$ cat src/rtl/mcs4_port_monitor.sv
// Board-side monitor for the MCS-4 output pins: synchronizes p_out/io_pad into sysclk,
// timestamps every change of the 18-bit pin vector and queues it in a show-ahead FIFO.
module mcs4_port_monitor #(
    parameter int unsigned DEPTH = 4,
    parameter int unsigned TS_W  = 12
) (
    input  logic              sysclk,
    input  logic              poc_pad,
    input  logic              clear_pad,
    input  logic [9:0]        p_out,
    input  logic [7:0]        io_pad,
    output logic              evt_valid,
    input  logic              evt_ready,
    output logic [TS_W+17:0]  evt_data,
    output logic              overflow
);

    localparam int unsigned PIN_W = 18;
    localparam int unsigned AW    = $clog2(DEPTH);
    localparam int unsigned EW    = TS_W + PIN_W;

    logic [PIN_W-1:0] s1_q, s2_q, h_q;
    logic [TS_W-1:0]  ts_q, ts_d;
    logic [AW:0]      wptr_q, wptr_d, rptr_q, rptr_d;
    logic             ovf_q, ovf_d;
    logic [EW-1:0]    mem_q [DEPTH];

    logic chg, empty, full, pop, push;

    // Change detect, FIFO status and handshake decode
    always_comb begin
        chg   = (s2_q != h_q);
        empty = (wptr_q == rptr_q);
        full  = (wptr_q[AW] != rptr_q[AW]) && (wptr_q[AW-1:0] == rptr_q[AW-1:0]);
        pop   = !empty && evt_ready;
        push  = chg && (!full || pop);
    end

    // Next state; clear flushes the queue and drops any event detected this cycle
    always_comb begin
        ts_d   = ts_q + TS_W'(1);
        wptr_d = wptr_q;
        rptr_d = rptr_q;
        ovf_d  = ovf_q;
        if (clear_pad) begin
            ts_d   = '0;
            wptr_d = '0;
            rptr_d = '0;
            ovf_d  = 1'b0;
        end else begin
            if (push) wptr_d = wptr_q + (AW+1)'(1);
            if (pop)  rptr_d = rptr_q + (AW+1)'(1);
            if (chg && full && !pop) ovf_d = 1'b1;
        end
    end

    // Synchronizer, history, timestamp, pointers and sticky overflow
    always_ff @(posedge sysclk) begin
        if (poc_pad) begin
            s1_q   <= '0;
            s2_q   <= '0;
            h_q    <= '0;
            ts_q   <= '0;
            wptr_q <= '0;
            rptr_q <= '0;
            ovf_q  <= 1'b0;
        end else begin
            s1_q   <= {p_out, io_pad};
            s2_q   <= s1_q;
            h_q    <= s2_q;
            ts_q   <= ts_d;
            wptr_q <= wptr_d;
            rptr_q <= rptr_d;
            ovf_q  <= ovf_d;
        end
    end

    // Storage needs no reset: the head is masked to zero whenever the queue is empty
    always_ff @(posedge sysclk) begin
        if (!poc_pad && !clear_pad && push) begin
            mem_q[wptr_q[AW-1:0]] <= {ts_q, s2_q};
        end
    end

    assign evt_valid = !empty;
    assign evt_data  = empty ? '0 : mem_q[rptr_q[AW-1:0]];
    assign overflow  = ovf_q;

endmodule

$ cat config.mk
export PLATFORM = ihp-sg13g2
export DESIGN_NAME = mcs4_port_monitor
export DESIGN_NICKNAME = d
export VERILOG_FILES = /design/src/rtl/mcs4_port_monitor.sv
export SDC_FILE = /design/constraint.sdc
export NUM_CORES = 1
export LEC_CHECK = 0
export ABC_AREA = 1
export BUFFER_PORTS_ARGS = -buffer_cell sg13g2_buf_2
export CORE_MARGIN = 25
export CORE_UTILIZATION = 35
export DETAILED_ROUTE_END_ITERATION = 10
export GPL_ROUTABILITY_DRIVEN = 0
export PLACE_DENSITY = 0.54
export SYNTH_ARGS = -nofsm -noshare
export SYNTH_HDL_FRONTEND = slang
export SYNTH_SLANG_ARGS = --single-unit
$ cat constraint.sdc
create_clock -name sysclk -period 1.4 [get_ports sysclk]
set_input_delay 0.07 -clock sysclk [delete_from_list [all_inputs] [get_ports sysclk]]
set_output_delay 0.07 -clock sysclk [all_outputs]
set_load 0.1 [all_outputs]
# Word level (Yosys, flattened, before mapping)
# Memories as Yosys holds them, arrays and structs flattened. A register that Yosys moved wholly into a read port is not among the register bits.
# Cells that the tools add are included.
[classes]
add_sub_neg = 3
eq_ne = 4
bitwise = 0
mul = 0
magnitude_cmp = 0
shifts = 0
n_div = 0
mux = 5
n_reduce_logical = 14
[op_table]
columns = ["op", "n"]
rows = [
  ["$mux W30", 1],
  ["$ne A18 B18 Y1", 1],
  ["$add A12 B1 Y12 const B", 1],
  ["$logic_and A1 B1 Y1", 7],
  ["$add A3 B1 Y3 const B", 2],
  ["$logic_not A1 Y1", 5],
  ["$mux W2", 2],
  ["$eq A3 B3 Y1", 1],
  ["$eq A2 B2 Y1", 1],
  ["$mux W1", 2],
  ["$reduce_or A2 Y1", 1],
  ["$logic_or A1 B1 Y1", 1],
  ["$ne A1 B1 Y1", 1],
]
[word_totals]
romBits = 0
reg_bits = 73
mem_count = 1
mem_bits_rw = 120
in_bits = 22
latchBits = 0
[mem_list]
columns = ["memory", "words", "width", "read_ports", "rd_ports_with_merged_regs", "wr", "line_no", "rtl"]
rows = [
  ["mem_q", 4, 30, 1, 1, 1, "26", "logic [EW-1:0] mem_q [DEPTH];"],
]

# Depth between registers and ports, before layout
# Gate-level depths: netlist of the first run.
[depth]
ltp_word = 8
ltp_mapped = 14

# Least setup slack after synthesis of the first run
# No wires, ideal clock.
[synth_path]
kind = "flip-flop to output port"
from = "register with a tool-made name"
to = "output port evt_data[0]"
stages_incl_launch_ff = 6
path_buffers = 2
t_arrival_ns = 1.292
path_slack_ns = 0.038
path_cell_list = "dfrbpq_1 buf_1 buf_1 mux2_1 a22oi_1 nor2_1"
[synth_lines]
columns = ["item", "line_no", "rtl"]
rows = [
  ["end: declaration", "14", "output logic [TS_W+17:0] evt_data,"],
]

==> results of run 1 <==
worst paths after layout:
check                 endpoint      start  slack (ns)  cells after the start
setup / recovery  evt_data[10]  flip-flop        0.04                      6
hold / removal       rptr_q[0]  evt_ready        0.03                      5
setup reg to reg  mem_q[2][11]  rptr_q[2]        0.09                      9
hold reg to reg        s2_q[6]    s1_q[6]        0.25                      1
cell type report:
type,count,share of cell area
Inverter,63,0.01510
Multi-Input combinational cell,707,0.2761
Tie cell,195,0.06073
Timing Repair Buffer,240,0.1720
Sequential cell,195,0.4109
Clock inverter,3,0.0007007
Clock buffer,49,0.06454
metrics by stage:
| step | power, mW | area (um^2) |
|---|---|---|
| finish | 14.29 | 23300 |
| global route | 14.74 | 23300 |
| CTS | 14.33 | 22900 |
| detailed placement | 9.094 | 20560 |
| global placement | 9.085 | 20560 |
| floorplan | 8.701 | 18820 |
per-layer routing:
| metal | routed length (um) | track usage | up-vias |
|---|---|---|---|
| Metal5 | 0 | 0 | - |
| Metal4 | 430 | 0 | 0 |
| Metal3 | 14170 | 0.09445 | 71 |
| Metal2 | 18010 | 0.1458 | 3212 |
| Metal1 | - | - | 4129 |
critical path, delay by kind of cell, from the launching register on:
family | cells | cell delay (ns)
compound gates | 1 | 0.15
buf+inv | 3 | 0.29
flops | 1 | 0.21
mux | 1 | 0.16
simple gates | 1 | 0.10
registers in the layout, summed over array words and instances, names as in the netlist, named ones only:
register  flops
mem_q       120
h_q          18
s1_q         18
s2_q         18
ts_q         12
rptr_q        3
wptr_q        3
overflow      1
synthesized netlist by cell type:
master	count
sg13g2_o21ai_1	1
sg13g2_mux2_1	30
sg13g2_nor3_2	4
sg13g2_nand2b_1	31
sg13g2_buf_1	47
sg13g2_xor2_1	8
sg13g2_nand4_1	7
sg13g2_nand2_1	274
sg13g2_a22oi_1	30
sg13g2_buf_2	11
sg13g2_inv_1	61
sg13g2_buf_4	24
sg13g2_nor2b_1	53
sg13g2_dfrbpq_1	195
sg13g2_tiehi	1
sg13g2_inv_2	1
sg13g2_buf_8	17
sg13g2_nor3_1	15
sg13g2_nand2_2	3
sg13g2_nor2_1	75
sg13g2_inv_4	1
sg13g2_nand3_1	127
sg13g2_nor2b_2	1
sg13g2_a21oi_1	34
sg13g2_xnor2_1	12
sg13g2_nor2_2	2
sg13g2_buf_16	1
power by group:
part | switching (mW) | internal, mW
sequential | 0.0842 | 7.89
combinational | 0.650 | 0.583
clock | 1.69 | 3.40
logic make-up after synthesis:
kind of cell	Yosys count	share of synthesized area
AO/OA/AOI/OAI	65	0.03692
XOR/XNOR	20	0.01667
buffers and inverters	163	0.09106
flip-flops	195	0.5485
multiplexers	30	0.03126
other	1	0.0004167
AND/OR/NAND/NOR	592	0.2752
timing repair:
item,4_1_cts,5_1_grt
setup buffers,8,15
endpoints found under the setup margin,104,151
hold buffers,23,0
pin swaps,8,30
resized for setup,69,53
endpoints found under the hold margin,22,0
==> qor.txt, run 1 <==
======================================================================================
Run status .............................................................. finished with violations
Violations in the final reports ......................................... fanout limit
Portion of the post-synthesis area used by sequential elements ..........       0.5485
Hold violation total from the final report ..............................            0
Via Count ...............................................................        7,412
Top achievable clock speed ..............................................    734.7 MHz
DIE WIDTH ...............................................................     273.1 um
Final critical delay including setup and external delays ................     1.361 ns
Synthesis warning total .................................................            1
Filler Cell Count .......................................................        2,840
Biggest area consumer among synthesized cells ........................... sg13g2_dfrbpq_1
Number of buffers added by the clock tree synthesis step ................           49
First-pass GRT wire length ..............................................     50.90 mm
Antenna cell count ......................................................            0
Number of tap instances .................................................            0
DR vias/cell ............................................................        5.105
Utilization after layout ................................................       0.4783
Core area ............................................................... 0.04872 mm^2
Root buffer cell ........................................................ sg13g2_buf_8
Remaining Overflow, GRT .................................................            0
Vias in the first global route ..........................................        7,823
Placed Instances ........................................................        1,354
Sinks on Clock Net ......................................................          195
Library cell contributing the largest single delay on the critical path . sg13g2_dfrbpq_2
Most used cell, CP ...................................................... sg13g2_buf_16
Post-Synthesis Cells ....................................................        1,066
Antenna-violating nets left .............................................            0
Non-filler instance count after layout ..................................        1,452
# IOs ...................................................................           54
Total die area .......................................................... 0.07457 mm^2
Area growth, synth to finish ............................................       33.81%
Pins over their fanout limit ............................................            1
H-tree depth ............................................................            5
Worst relative slew slack ...............................................       0.9002
Initial DRC Count .......................................................          231
Largest cells by area after synthesis ................................... sg13g2_dfrbpq_1 55%, sg13g2_nand2_1 11%, sg13g2_nand3_1 6.6%
Initial DRT Pass Iterations .............................................            5
Number of nets in the final layout ......................................        1,473
Maximum number of pins on one net before global-route repair ............           17
Clock tree from TritonCTS ...............................................        built
Effective utilization at floorplan ......................................       0.3575
Antenna violations before repair ........................................            0
Area fraction of the dominant cell type after synthesis .................       0.5485
Critical path required time .............................................      1.33 ns
Final wirelength ........................................................     32.61 mm
Worst hold slack ........................................................   0.03234 ns
Clock-pin slew on the worst setup and hold paths ........................      0.03 ns
Kind of start point of the critical path ................................    flip-flop
Post-route fraction of the period consumed by the critical path .........       0.9722
Combined area of the multi-input logic cells ............................ 0.006434 mm^2
Clock latency at the later pin of the worst-skew pair ...................      0.37 ns
Clock Tree Buf Depth ....................................................            3
Ordered cell list for the critical path ................................. buf_8 > buf_16 > mux2_1 > a22oi_1 > nor2_2 > buf_16
RSZ-0062 raised after global routing ....................................         true
Routed length per instance ..............................................     22.46 um
Max-slew violation count ................................................            0
Power per cell area ..................................................... 613.1 mW/mm^2
CP Data Arrival Time ....................................................      1.29 ns
Distinct cell type count of the synthesized netlist .....................           27
Final count of negative-setup-slack endpoints ...........................            0
Post-synth design cell area ............................................. 0.01742 mm^2
Mean cell area of the mapped netlist ....................................   16.34 um^2
Fraction of final layout cells with drive strength greater than 1 .......       0.1729
Worst Clk Skew ..........................................................  0.004239 ns
DRC violations left .....................................................            0
Sum of negative setup slack .............................................         0 ns
Max-capacitance violation count .........................................            0
Path type of the worst setup path ....................................... flip-flop to primary output
Measured slew at the worst slew-check pin ...............................    0.2503 ns
Port Buf Inserts ........................................................           53
Max Fanout on Critical Path .............................................            7
Detailed Place HPWL .....................................................     24.22 mm
Crit end category ....................................................... primary output
Height of the die .......................................................     273.1 um
Global-route total usage across every layer .............................      0.05877
Slowest stage delay, CP .................................................      0.21 ns
Maximum vdd ir drop .....................................................    0.02718 V
Sequential cell area .................................................... 0.009575 mm^2
Path category of the worst min-delay check .............................. input port to flip-flop
Commonest non-fill, non-tap cell in the layout .......................... sg13g2_nand2_1
Cell row count ..........................................................           58
Static leakage power ....................................................      1758 nW
Post-Place Worst Slack ..................................................  -0.07744 ns
Final setup margin ......................................................   0.03887 ns
Highest-count cells in the layout ignoring fill and taps ................ 270 x sg13g2_nand2_1, 195 x sg13g2_tiehi, 183 x sg13g2_dfrbpq_1
Post-synthesis sequential element count .................................          195
======================================================================================
(Power assumes the default switching activity.)
==> run 2: changes to the inputs <==
--- a/config.mk
+++ b/config.mk
@@ -11,7 +11,7 @@
 export CORE_UTILIZATION = 35
 export DETAILED_ROUTE_END_ITERATION = 10
 export GPL_ROUTABILITY_DRIVEN = 0
-export PLACE_DENSITY = 0.54
+export PLACE_DENSITY_LB_ADDON = 0.15
 export SYNTH_ARGS = -nofsm -noshare
 export SYNTH_HDL_FRONTEND = slang
 export SYNTH_SLANG_ARGS = --single-unit
==> run 2 against run 1 <==
Effect of this change: sequential power barely moved; critical path type unchanged; clock power about the same; critical endpoint is now evt_data[8]; cell count increased by 1.9%; combinational power is 4% higher; die area did not move; the run still ends with fanout limit unresolved.
==> qor.txt, run 2 (synthesis results as in run 1) <==
======================================================================================
Run status .............................................................. finished with violations
Violations in the final reports ......................................... fanout limit
Initial DRT Pass Iterations .............................................            5
Clock tree from TritonCTS ...............................................        built
Commonest non-fill, non-tap cell in the layout .......................... sg13g2_nand2_1
Static leakage power ....................................................      1720 nW
Endpoint of the worst hold path .........................................    rptr_q[0]
Ordered cell list for the critical path ................................. buf_8 > buf_16 > buf_8 > mux2_1 > a22oi_1 > nor2_2 > buf_16
Cell row count ..........................................................           58
Global-route total usage across every layer .............................      0.05873
Crit end category ....................................................... primary output
Final count of negative-setup-slack endpoints ...........................            0
H-tree depth ............................................................            5
Clock latency at the later pin of the worst-skew pair ...................      0.38 ns
RSZ-0062 raised after global routing ....................................         true
Number of buffers added by the clock tree synthesis step ................           49
Clock-pin slew on the worst setup and hold paths ........................      0.03 ns
Maximum number of pins on one net before global-route repair ............           17
Max-slew violation count ................................................            0
Routed length per instance ..............................................     21.99 um
# IOs ...................................................................           54
Slowest stage delay, CP .................................................      0.19 ns
Path type of the worst setup path ....................................... flip-flop to primary output
Maximum vdd ir drop .....................................................    0.01185 V
Antenna violations before repair ........................................            0
Post-route total power ..................................................     14.36 mW
Worst relative slew slack ...............................................       0.9034
Clock Tree Buf Depth ....................................................            3
Detailed Place HPWL .....................................................     23.88 mm
Worst Clk Skew ..........................................................  0.009512 ns
Initial DRC Count .......................................................          247
Port Buf Inserts ........................................................           53
Worst hold slack ........................................................   0.04990 ns
Final design instance area without fill ................................. 0.02403 mm^2
Library cell contributing the largest single delay on the critical path . sg13g2_dfrbpq_2
Number of nets in the final layout ......................................        1,501
Via Count ...............................................................        7,440
DIE WIDTH ...............................................................     273.1 um
Vias in the first global route ..........................................        7,961
CP Data Arrival Time ....................................................      1.30 ns
Final critical delay including setup and external delays ................     1.373 ns
Core area ............................................................... 0.04872 mm^2
Number of tap instances .................................................            0
Final wirelength ........................................................     32.54 mm
Critical path required time .............................................      1.33 ns
Reg-to-Reg End .......................................................... mem_q[1][24]
Hold violation total from the final report ..............................            0
Power per cell area ..................................................... 597.6 mW/mm^2
DR vias/cell ............................................................        5.027
Height of the die .......................................................     273.1 um
Antenna cell count ......................................................            0
Highest-count cells in the layout ignoring fill and taps ................ 237 x sg13g2_nand2_1, 195 x sg13g2_tiehi, 184 x sg13g2_dfrbpq_1
Measured slew at the worst slew-check pin ...............................    0.2423 ns
Post-route fraction of the period consumed by the critical path .........       0.9806
Area growth, synth to finish ............................................       37.97%
Cells on worst reg2reg path .............................................            9
Utilization after layout ................................................       0.4932
First-pass GRT wire length ..............................................     51.08 mm
Post-Place Worst Slack ..................................................   -0.1381 ns
Sinks on Clock Net ......................................................          195
Final setup margin ......................................................   0.02720 ns
Max-capacitance violation count .........................................            0
Root buffer cell ........................................................ sg13g2_buf_8
Remaining Overflow, GRT .................................................            0
Top achievable clock speed ..............................................    728.4 MHz
Startpoint of the most critical hold path ...............................    evt_ready
DRC violations left .....................................................            0
Worst hold path cell count ..............................................            5
Filler Cell Count .......................................................        2,829
Effective utilization at floorplan ......................................       0.3575
Antenna-violating nets left .............................................            0
Kind of start point of the critical path ................................    flip-flop
Flip-flop count of the largest register after layout ....................          120
Pins over their fanout limit ............................................            1
Cell area after placement ............................................... 0.02073 mm^2
RR Startpoint ...........................................................    wptr_q[2]
R2r setup slk ...........................................................      0.10 ns
Total die area .......................................................... 0.07457 mm^2
Path category of the worst min-delay check .............................. input port to flip-flop
Fraction of final layout cells with drive strength greater than 1 .......       0.1959
Max Fanout on Critical Path .............................................            6
======================================================================================
==> run 2: changes by cell type in the layout (fill, tap and decap cells not counted), moves of 2 or more <==
cell,change
sg13g2_a21oi_1,-3
sg13g2_a21oi_2,+3
sg13g2_buf_1,+20
sg13g2_buf_16,+6
sg13g2_buf_2,-4
sg13g2_buf_4,-7
sg13g2_buf_8,+11
sg13g2_dlygate4sd3_1,+2
sg13g2_nand2_1,-33
sg13g2_nand2_2,+33
==> run 2: timing repair <==
action / in CTS / in global routing
gates resized for setup: 84 / 97
hold buffers: 25 / 0
setup endpoints to repair: 145 / 150
setup buffers: 18 / 18
pin swaps: 22 / 34
hold endpoints to repair: 23 / 0
==> run 2: area by class of cell <==
cell class,instances,area [um^2],area share
repair buffers,268,4580,0.1906
multi-input cells,707,6563,0.2731
tie cells,195,1415,0.05889
flip-flops and latches,195,9573,0.3984
clock buffers,49,1504,0.06259
clock inverters,3,16.33,0.0006796
inverters,63,379.2,0.01578
==> run 2: where the power goes <==
part / switching, mW / internal, mW
logic: 0.660 / 0.617
clock network: 1.71 / 3.40
registers: 0.0836 / 7.88
==> run 2: layer usage <==
| layer | global-route usage | routed length [um] |
|---|---|---|
| Metal5 | 0 | 0 |
| Metal4 | 0 | 343 |
| Metal3 | 0.09914 | 14400 |
| Metal2 | 0.1397 | 17790 |
==> run 2: critical path: cells and delay by family, from the launching register on <==
kind / cells / cell delay [ns]
multiplexers: 1 / 0.13
buffers and inverters: 4 / 0.37
flip-flops: 1 / 0.19
AND/OR/NAND/NOR: 1 / 0.15
AO/OA/AOI/OAI: 1 / 0.09
==> run 2: worst max path at each step <==
stage	startpoint	end	slack, ns	cells past startpoint
6_report	flip-flop	evt_data[8]	0.03	7
5_1_grt	rptr_q[1]	evt_data[17]	-0.09	7
4_1_cts	flip-flop	evt_data[10]	-0.06	6
3_5_place_dp	s2_q[3]	mem_q[1][3]	-0.14	12
3_3_place_gp	s2_q[11]	mem_q[0][28]	-0.06	10
2_1_floorplan	flip-flop	evt_data[0]	0.04	5
==> run 2: through the flow <==
step                setup TNS (ns)  std cells
floorplan                        0       1260
global placement            -2.300       1375
detailed placement          -9.605       1375
CTS                        -0.7457       1467
global route                -1.977       1480
finish                           0       1480
==> run 3: changes to the inputs <==
--- a/config.mk
+++ b/config.mk
@@ -7,7 +7,7 @@
 export LEC_CHECK = 0
 export ABC_AREA = 1
 export BUFFER_PORTS_ARGS = -buffer_cell sg13g2_buf_2
-export CORE_MARGIN = 25
+export CORE_MARGIN = 18
 export CORE_UTILIZATION = 35
 export DETAILED_ROUTE_END_ITERATION = 10
 export GPL_ROUTABILITY_DRIVEN = 0
==> run 3 against run 2 <==
Effect of this change: die area is 10% lower; clock power hardly changed; first-iteration DRC count is 8.9% lower; largest power group unchanged; core utilization is 0.40 points higher; critical path depth is 1 lower; worst hold slack better by 0.014 ns; design area is 1.0% higher; register-to-register slack worse by 0.06 ns; clock-buffer cell count stayed put; sequential share of layout area is 0.43 points lower; setup slack worse by 0.012 ns; the flow still finishes with violations (fanout limit).
==> qor.txt, run 3 (synthesis results as in run 1) <==
================================================================================
Run status ........................................................ finished with violations
Violations in the final reports ................................... fanout limit
Cells on worst reg2reg path .......................................           10
Antenna violations before repair ..................................            0
Vias in the first global route ....................................        7,647
Post-route fraction of the period consumed by the critical path ...       0.9888
Final setup margin ................................................   0.01567 ns
Kind of start point of the critical path ..........................    flip-flop
Critical path required time .......................................      1.33 ns
# IOs .............................................................           54
Area growth, synth to finish ......................................       39.40%
Port Buf Inserts ..................................................           53
Path type of the worst setup path ................................. flip-flop to primary output
Placed Instances ..................................................        1,353
Final wirelength ..................................................     31.96 mm
Initial DRC Count .................................................          225
Commonest non-fill, non-tap cell in the layout .................... sg13g2_tiehi
Power per cell area ............................................... 594.6 mW/mm^2
H-tree depth ......................................................            5
Clock-pin slew on the worst setup and hold paths ..................      0.03 ns
Maximum number of pins on one net before global-route repair ......           17
Post-Place Worst Slack ............................................  -0.02530 ns
Max-capacitance violation count ...................................            0
Height of the die .................................................     259.1 um
Pins over their fanout limit ......................................            1
Max-slew violation count ..........................................            0
Sum of negative setup slack .......................................         0 ns
DIE WIDTH .........................................................     259.1 um
Sinks on Clock Net ................................................          195
Clock Tree Buf Depth ..............................................            3
Root buffer cell .................................................. sg13g2_buf_8
Max Fanout on Critical Path .......................................            8
Clock latency at the later pin of the worst-skew pair .............      0.37 ns
Routed Metal4 length ..............................................       413 um
Cell row count ....................................................           58
Post-route total power ............................................     14.44 mW
RSZ-0062 raised after global routing ..............................         true
Worst hold slack ..................................................   0.06436 ns
Crit end category ................................................. primary output
Remaining Overflow, GRT ...........................................            0
Routed length per instance ........................................     21.92 um
Maximum vdd ir drop ...............................................    0.03581 V
Number of buffers added by the clock tree synthesis step ..........           49
Via Count .........................................................        7,257
Worst hold path cell count ........................................            5
CP Data Arrival Time ..............................................      1.31 ns
Detailed Place HPWL ...............................................     23.13 mm
Number of nets in the final layout ................................        1,479
Non-filler instance count after layout ............................        1,458
Flip-flop count of the largest register after layout ..............          120
Worst Clk Skew ....................................................  0.004657 ns
DR vias/cell ......................................................        4.977
Final critical delay including setup and external delays ..........     1.384 ns
Core area ......................................................... 0.04883 mm^2
WL Metal3 .........................................................     13.24 mm
Clock tree from TritonCTS .........................................        built
Static leakage power ..............................................      1723 nW
Total die area .................................................... 0.06712 mm^2
Initial DRT Pass Iterations .......................................            5
Highest-count cells in the layout ignoring fill and taps .......... 195 x sg13g2_tiehi, 187 x sg13g2_dfrbpq_1, 148 x sg13g2_nand2_1
Worst relative slew slack .........................................       0.9101
Path category of the worst min-delay check ........................ input port to flip-flop
Wire length on Metal2 .............................................     18.30 mm
Global-route total usage across every layer .......................      0.06358
Top achievable clock speed ........................................    722.4 MHz
Measured slew at the worst slew-check pin .........................    0.2254 ns
Antenna cell count ................................................            0
Final count of negative-setup-slack endpoints .....................            0
Number of tap instances ...........................................            0
DRC violations left ...............................................            0
Hold violation total from the final report ........................            0
Antenna-violating nets left .......................................            0
Effective utilization at floorplan ................................       0.3567
Fraction of final layout cells with drive strength greater than 1 .       0.2599
First-pass GRT wire length ........................................     50.06 mm
================================================================================
## run 3: cell count changes in the layout (fill, tap and decap cells not counted), sizes merged
| cell | delta |
|---|---|
| buf | -19 |
| dlygate4sd3 | -3 |
## run 3: cell type report
type                            count  area [um^2]
Clock buffer                       49         1504
Multi-Input combinational cell    707         6882
Tie cell                          195         1415
Clock inverter                      3        16.33
Inverter                           63        353.8
Fill cell                        2802        24550
Timing Repair Buffer              246         4540
Sequential cell                   195         9567
## run 3: final timing paths
kind                            slack [ns]      start            to
worst min-delay path                  0.06  evt_ready     rptr_q[0]
worst min register to register        0.26   s1_q[11]      s2_q[11]
worst max-delay path                  0.02  flip-flop  evt_data[14]
worst max register to register        0.04  rptr_q[1]  mem_q[0][26]
## run 3: what timing repair did
item,4_1_cts,5_1_grt
hold buffers,22,0
pin swaps,12,41
hold endpoints to repair,19,0
endpoints found under the setup margin,55,154
gates resized for setup,62,232
setup buffers,12,24
## run 3: report_power, final
group	internal (mW)	switching, mW
registers	7.88	0.0933
logic	0.674	0.673
clock network	3.40	1.71
total	12.0	2.48
## run 3: through the flow
| stage | cell area, um^2 | utilization |
|---|---|---|
| final | 24280 | 0.4972 |
| after global routing | 24280 | 0.4972 |
| after CTS | 22730 | 0.4654 |
| after detailed placement | 20520 | 0.4201 |
| after global placement | 20520 | 0.4201 |
| after floorplan | 18820 | - |
## run 3: routing by layer
layer	part of all wire	GRT usage
Metal2	0.57	0.1578
Metal3	0.41	0.1020
Metal4	0.013	0
Metal5	0	0
## run 3: worst max-delay path, cell delays in order (launching register included)
cell	delay (ns)
sg13g2_dfrbpq_2	0.22
sg13g2_buf_8	0.11
sg13g2_buf_1	0.08
sg13g2_mux2_1	0.16
sg13g2_a22oi_1	0.16
sg13g2_nor2_2	0.10
sg13g2_buf_16	0.10
